`src/rtl/fir_coeff_ctrl.sv`:
```
`default_nettype none
// ============================================================================
// Module   : fir_coeff_ctrl
// Brief    : Sample forwarder and atomic run-time coefficient reloader for
//            FIR_Filter (drain, serial shadow load, single-cycle commit).
// Revision : 1.0 - initial release
// ============================================================================
module fir_coeff_ctrl #(
    parameter int NB    = 9,
    parameter int NTAPS = 9,
    parameter int LAT   = 2
) (
    input  logic                CLK,
    input  logic                RST,
    input  logic                SRC_VIN,
    input  logic [NB-1:0]       SRC_DIN,
    output logic                SRC_READY,
    output logic                VIN,
    output logic [NB-1:0]       DIN,
    output logic [NB*NTAPS-1:0] B,
    input  logic                CFG_START,
    input  logic                CFG_ABORT,
    input  logic                CFG_VALID,
    input  logic [NB-1:0]       CFG_DATA,
    output logic                CFG_READY,
    output logic                CFG_DONE,
    output logic                BUSY,
    output logic [7:0]          DROP_CNT
);

    localparam int C_IDX_W = (NTAPS > 1) ? $clog2(NTAPS) : 1;
    localparam int C_CNT_W = $clog2(LAT + 2);
    localparam logic [C_IDX_W-1:0] C_LAST_IDX = C_IDX_W'(NTAPS - 1);
    localparam logic [C_CNT_W-1:0] C_LAT      = C_CNT_W'(LAT);
    localparam logic [C_CNT_W-1:0] C_ONE      = C_CNT_W'(1);

    typedef enum logic [1:0] {
        S_RUN    = 2'd0,
        S_DRAIN  = 2'd1,
        S_LOAD   = 2'd2,
        S_COMMIT = 2'd3
    } state_t;

    state_t               r_state;
    state_t               w_next;
    logic [C_CNT_W-1:0]   r_drain_cnt;
    logic [C_IDX_W-1:0]   r_idx;
    logic [NB-1:0]        r_shadow [NTAPS];
    logic                 r_vin;
    logic [NB-1:0]        r_din;
    logic [NB*NTAPS-1:0]  r_b;
    logic                 r_done;
    logic [7:0]           r_drop;
    logic                 w_accept;
    logic                 w_last;
    logic                 w_abort;

    // Abort has priority over a coincident coefficient word.
    assign w_abort  = CFG_ABORT && ((r_state == S_DRAIN) || (r_state == S_LOAD));
    assign w_accept = (r_state == S_LOAD) && CFG_VALID && !CFG_ABORT;
    assign w_last   = w_accept && (r_idx == C_LAST_IDX);

    always_ff @(posedge CLK or posedge RST) begin
        if (RST) begin
            r_state <= S_RUN;
        end else begin
            r_state <= w_next;
        end
    end

    always_comb begin
        w_next = r_state;
        case (r_state)
            S_RUN: begin
                if (CFG_START) begin
                    w_next = (LAT == 0) ? S_LOAD : S_DRAIN;
                end
            end
            S_DRAIN: begin
                if (CFG_ABORT) begin
                    w_next = S_RUN;
                end else if (r_drain_cnt <= C_ONE) begin
                    w_next = S_LOAD;
                end
            end
            S_LOAD: begin
                if (CFG_ABORT) begin
                    w_next = S_RUN;
                end else if (w_last) begin
                    w_next = S_COMMIT;
                end
            end
            S_COMMIT: w_next = S_RUN;
            default:  w_next = S_RUN;
        endcase
    end

    // Counts remaining drain cycles so in-flight filter samples finish on old B.
    always_ff @(posedge CLK or posedge RST) begin
        if (RST) begin
            r_drain_cnt <= '0;
        end else if ((r_state == S_RUN) && CFG_START) begin
            r_drain_cnt <= C_LAT;
        end else if ((r_state == S_DRAIN) && (r_drain_cnt != '0)) begin
            r_drain_cnt <= r_drain_cnt - C_ONE;
        end
    end

    always_ff @(posedge CLK or posedge RST) begin
        if (RST) begin
            r_vin  <= 1'b0;
            r_din  <= '0;
            r_done <= 1'b0;
            r_drop <= '0;
        end else begin
            r_vin  <= (r_state == S_RUN) && SRC_VIN;
            r_done <= w_last;
            if ((r_state == S_RUN) && SRC_VIN) begin
                r_din <= SRC_DIN;
            end
            if ((r_state != S_RUN) && SRC_VIN && (r_drop != 8'hFF)) begin
                r_drop <= r_drop + 8'd1;
            end
        end
    end

    always_ff @(posedge CLK or posedge RST) begin
        if (RST) begin
            r_idx <= '0;
            r_b   <= '0;
            for (int k = 0; k < NTAPS; k++) begin
                r_shadow[k] <= '0;
            end
        end else begin
            if (w_accept) begin
                r_shadow[r_idx] <= CFG_DATA;
                r_idx           <= w_last ? '0 : r_idx + 1'b1;
            end else if (w_abort) begin
                r_idx <= '0;
            end
            if (r_state == S_COMMIT) begin
                for (int k = 0; k < NTAPS; k++) begin
                    r_b[k*NB +: NB] <= r_shadow[k];
                end
            end
        end
    end

    assign SRC_READY = (r_state == S_RUN);
    assign CFG_READY = (r_state == S_LOAD);
    assign BUSY      = (r_state != S_RUN);
    assign VIN       = r_vin;
    assign DIN       = r_din;
    assign B         = r_b;
    assign CFG_DONE  = r_done;
    assign DROP_CNT  = r_drop;

endmodule
`default_nettype wire

```
`config.mk`:
```
export PLATFORM = ihp-sg13g2
export DESIGN_NAME = fir_coeff_ctrl
export DESIGN_NICKNAME = d
export VERILOG_FILES = /design/src/rtl/fir_coeff_ctrl.sv
export SDC_FILE = /design/constraint.sdc
export NUM_CORES = 1
export LEC_CHECK = 0
export BUFFER_PORTS_ARGS = -buffer_cell sg13g2_buf_2
export CAP_MARGIN = 15
export CORE_MARGIN = 25
export CORE_UTILIZATION = 40
export CTS_CLUSTER_DIAMETER = 60
export CTS_CLUSTER_SIZE = 4
export DETAILED_ROUTE_END_ITERATION = 8
export PLACE_DENSITY = 0.72
export SLEW_MARGIN = 25
export SYNTH_ARGS = -nofsm -noshare
export SYNTH_HDL_FRONTEND = slang
export SYNTH_SLANG_ARGS = --single-unit
```
`constraint.sdc`:
```
create_clock -name CLK -period 7.2 [get_ports CLK]
set_clock_uncertainty 0.2 [all_clocks]
set_input_delay 2.16 -clock CLK [delete_from_list [all_inputs] [get_ports CLK]]
set_output_delay 2.16 -clock CLK [all_outputs]
set_load 0.005 [all_outputs]
```
==> summary.txt <==
Status
  • Outcome: finished, violations left
  • Failing checks: max-fanout violations

Setup path
  • CP Launch Type: input port
  • CP max stage cell: buf_1
  • R2R Path Start: r_state[1]$_DFFE_PP0P_
  • Crit Path Class: in2async
  • CP Max Fanout: 8
  • Reg2reg end: B[27]$_DFFE_PP0P_
  • Arr. time, crit path: approximately 3.5 ns
  • Reg2Reg Depth: 6
  • Crit-path cells: buf_2 -> inv_1 -> buf_1 -> buf_1 -> buf_1 -> buf_1 -> buf_1
  • CP most frequent cell: buf_1
  • WP data required: just over 7 ns
  • Worst R2R Setup Slack: approximately 5.3 ns
  • CP max stage delay: approximately 0.27 ns
  • Worst Setup End Kind: asynchronous set/reset pin

Die
  • Chip Width: roughly 230 µm
  • Die area: approximately 0.055 mm²
  • Core area: roughly 0.033 mm²
  • Tap cell count: 0
  • Boundary Pins: ~130
  • Starting Density: 0.4083
  • Die height: around 230 µm
  • # rows: between 40 and 50

STA
  • Final Hold Violating Endpoints: 0
  • Worst-Margin Slew: between 0.3 and 0.4 ns
  • Final min period: 3.552 ns
  • Crit share post-route: 0.4933
  • Setup_tns: 0 ns
  • Relative slew slack: 0.8589
  • # setup viols final: 0
  • Count of pins over their slew limit: 0
  • Fmax: ~0.28 GHz
  • RSZ-0062 raised after global routing: false
  • Max-fanout violation count: 1

Clocking
  • Post-CTS Resized: 0
  • Root buffer cell: buf_8
  • Clock slew seen by the registers of the worst setup and hold paths: approximately 0.03 ns
  • Clk Latency, worst-skew pair: 0.37 ns
  • CTS tree: done
  • H-tree level count: 5
  • Post-CTS Setup Bufs: 0
  • Num CTS Buffers: 49
  • Total clock sinks: between 150 and 200
  • Clock Path Buffers: 3
  • Post-CTS Hold Buffers: 0

Finish
  • Fin area: 0.01633 mm²
  • NumNets Final: 714
  • Layout cell share with drive strength beyond 1: 0.2590
  • Ant. Diodes: 0
  • Fill cells: 1,740
  • Area grow syn2layout: 20.21%

Global route
  • Initial antenna violation count: 0
  • Gr usage total: 0.06200
  • GRT Residual Overflow: 0
  • Global-route wire length before repair: approximately 38,000 µm
  • Largest net degree at the start of global routing: 17
  • Vias in the first global route: 5,000

Synth
  • Seq/Total Area, Yosys: 0.6817
  • Synth Instances: between 400 and 500
  • Commonest cells post-synth: dfrbpq_1, mux2_1, buf_1
  • Syn avg cell area: ~28 µm²
  • Post-synth cell types: 26
  • Register bit total from synthesis: about 190
  • Synthesized Nets: slightly above 500
  • Yosys warns: 1
  • Count leader, synth: dfrbpq_1
  • Yosys top cell by area: dfrbpq_1
  • Synthesized area: 0.01358 mm²
  • Top_reg_cell synth: dfrbpq_1
  • Top-area cell type share of the netlist area: 0.6817
  • Top cells by area, synth: dfrbpq_1, mux2_1, buf_1

Placement
  • DP Area: between 0.01 and 0.015 mm²
  • GPL Wtd Cong: approximately 0.56
  • Port bufs: around 130
  • HPWL after DPL: between 15,000 and 20,000 µm

Drt
  • First-pass detailed-route iteration total: 4
  • Metal4 WL: between 300 and 400 µm
  • Metal3 wire len: ~12,000 µm
  • WL/cell: about 37 µm
  • DR vias: 4,359
  • DRC errors left: 0
  • DRT Wirelength: approximately 26,000 µm
  • DRT iter0 DRCs: about 250
  • Vias per inst: 6.308
  • Metal2 WL: between 10,000 and 15,000 µm
  • Final ANT Viol Nets: 0

Worst hold path
  • Min-Delay Path Class: reg2reg
  • Hold path cells: 2
  • Hold_sp: DROP_CNT[0]$_DFFE_PP0P_
  • WHS Endpoint: DROP_CNT[0]$_DFFE_PP0P_

Pwr
  • PD cells: between 150 and 200 mW/mm²
  • Max IR drop VDD: approximately 1800 µV
  • P_leak: 1192 nW
  • Total power: 0.003204 W

Flow run
  • Maximum Capacitance Violations: 0
-- worst max-delay path by stage --
stage	cells past startpoint	to	slack [ns]	start
CTS	7	B[48]$_DFFE_PP0P_	3.64	RST
global route	7	r_shadow[31]$_DFFE_PP0P_	3.56	RST
finish	7	r_shadow[31]$_DFFE_PP0P_	3.65	RST
global placement	7	B[50]$_DFFE_PP0P_	3.32	RST
detailed placement	7	B[52]$_DFFE_PP0P_	3.25	RST
floorplan	1	B[0]$_DFFE_PP0P_	1.43	RST
-- cell type report --
cell class	instances	area, µm²	share of cell area
clock buffer	49	1504	0.09212
clock inverter	3	16.33	0.001000
inverter	14	81.65	0.005001
multi-input combinational	247	3866	0.2368
sequential	189	9259	0.5671
timing repair buffer	189	1600	0.09801
-- placed cells by master (no fill, tap or decap), types with 6 or more instances in the layout --
master and count:
dfrbpq_1 189, mux2_1 174, buf_2 126, buf_1 63, buf_8 33, inv_1 16
buf_16 16, o21ai_1 10, nand2_1 9, nor3_1 9, a21oi_1 7, nor2_1 6
-- state kept, by name, summed over array words and instances, names as in the netlist --
name and count:
r_shadow 81, r_drain_cnt 2, DROP_CNT 8, B 81, CFG_DONE 1, VIN 1
DIN 9, r_idx 4, r_state 2
-- critical path, delay by kind of cell --
kind | cells | cell delay [ns]
buffers and inverters | 7 | 1.38
-- per-layer routing --
metal   share of wire  track usage
Metal2           0.50       0.1436
Metal5              0            0
Metal4          0.013    0.0007170
Metal3           0.49       0.1072
-- stage by stage --
stage	hold slack, ns	setup slack, ns	cells	util
floorplan	0.07351	1.425	485	-
global placement	0.09360	3.325	639	0.4451
detailed placement	0.09474	3.252	639	0.4451
CTS	0.1030	3.644	691	0.4908
global route	0.03536	3.561	691	0.4908
finish	0.1020	3.648	691	0.4908
-- cell families (layout without fill, tap and decap cells) --
group	Yosys count	after routing	share of synthesized area
AO/OA/AOI/OAI	23	23	0.01669
buffers and inverters	49	255	0.03366
flip-flops	189	189	0.6817
multiplexers	174	174	0.2324
AND/OR/NAND/NOR	50	50	0.03553
-- power by group --
| part | internal, W | switching (W) |
|---|---|---|
| Clock | 0.000661 | 0.000316 |
| Sequential | 0.00174 | 0.0000926 |
| Combinational | 0.000235 | 0.000161 |
(Power assumes the default switching activity.)
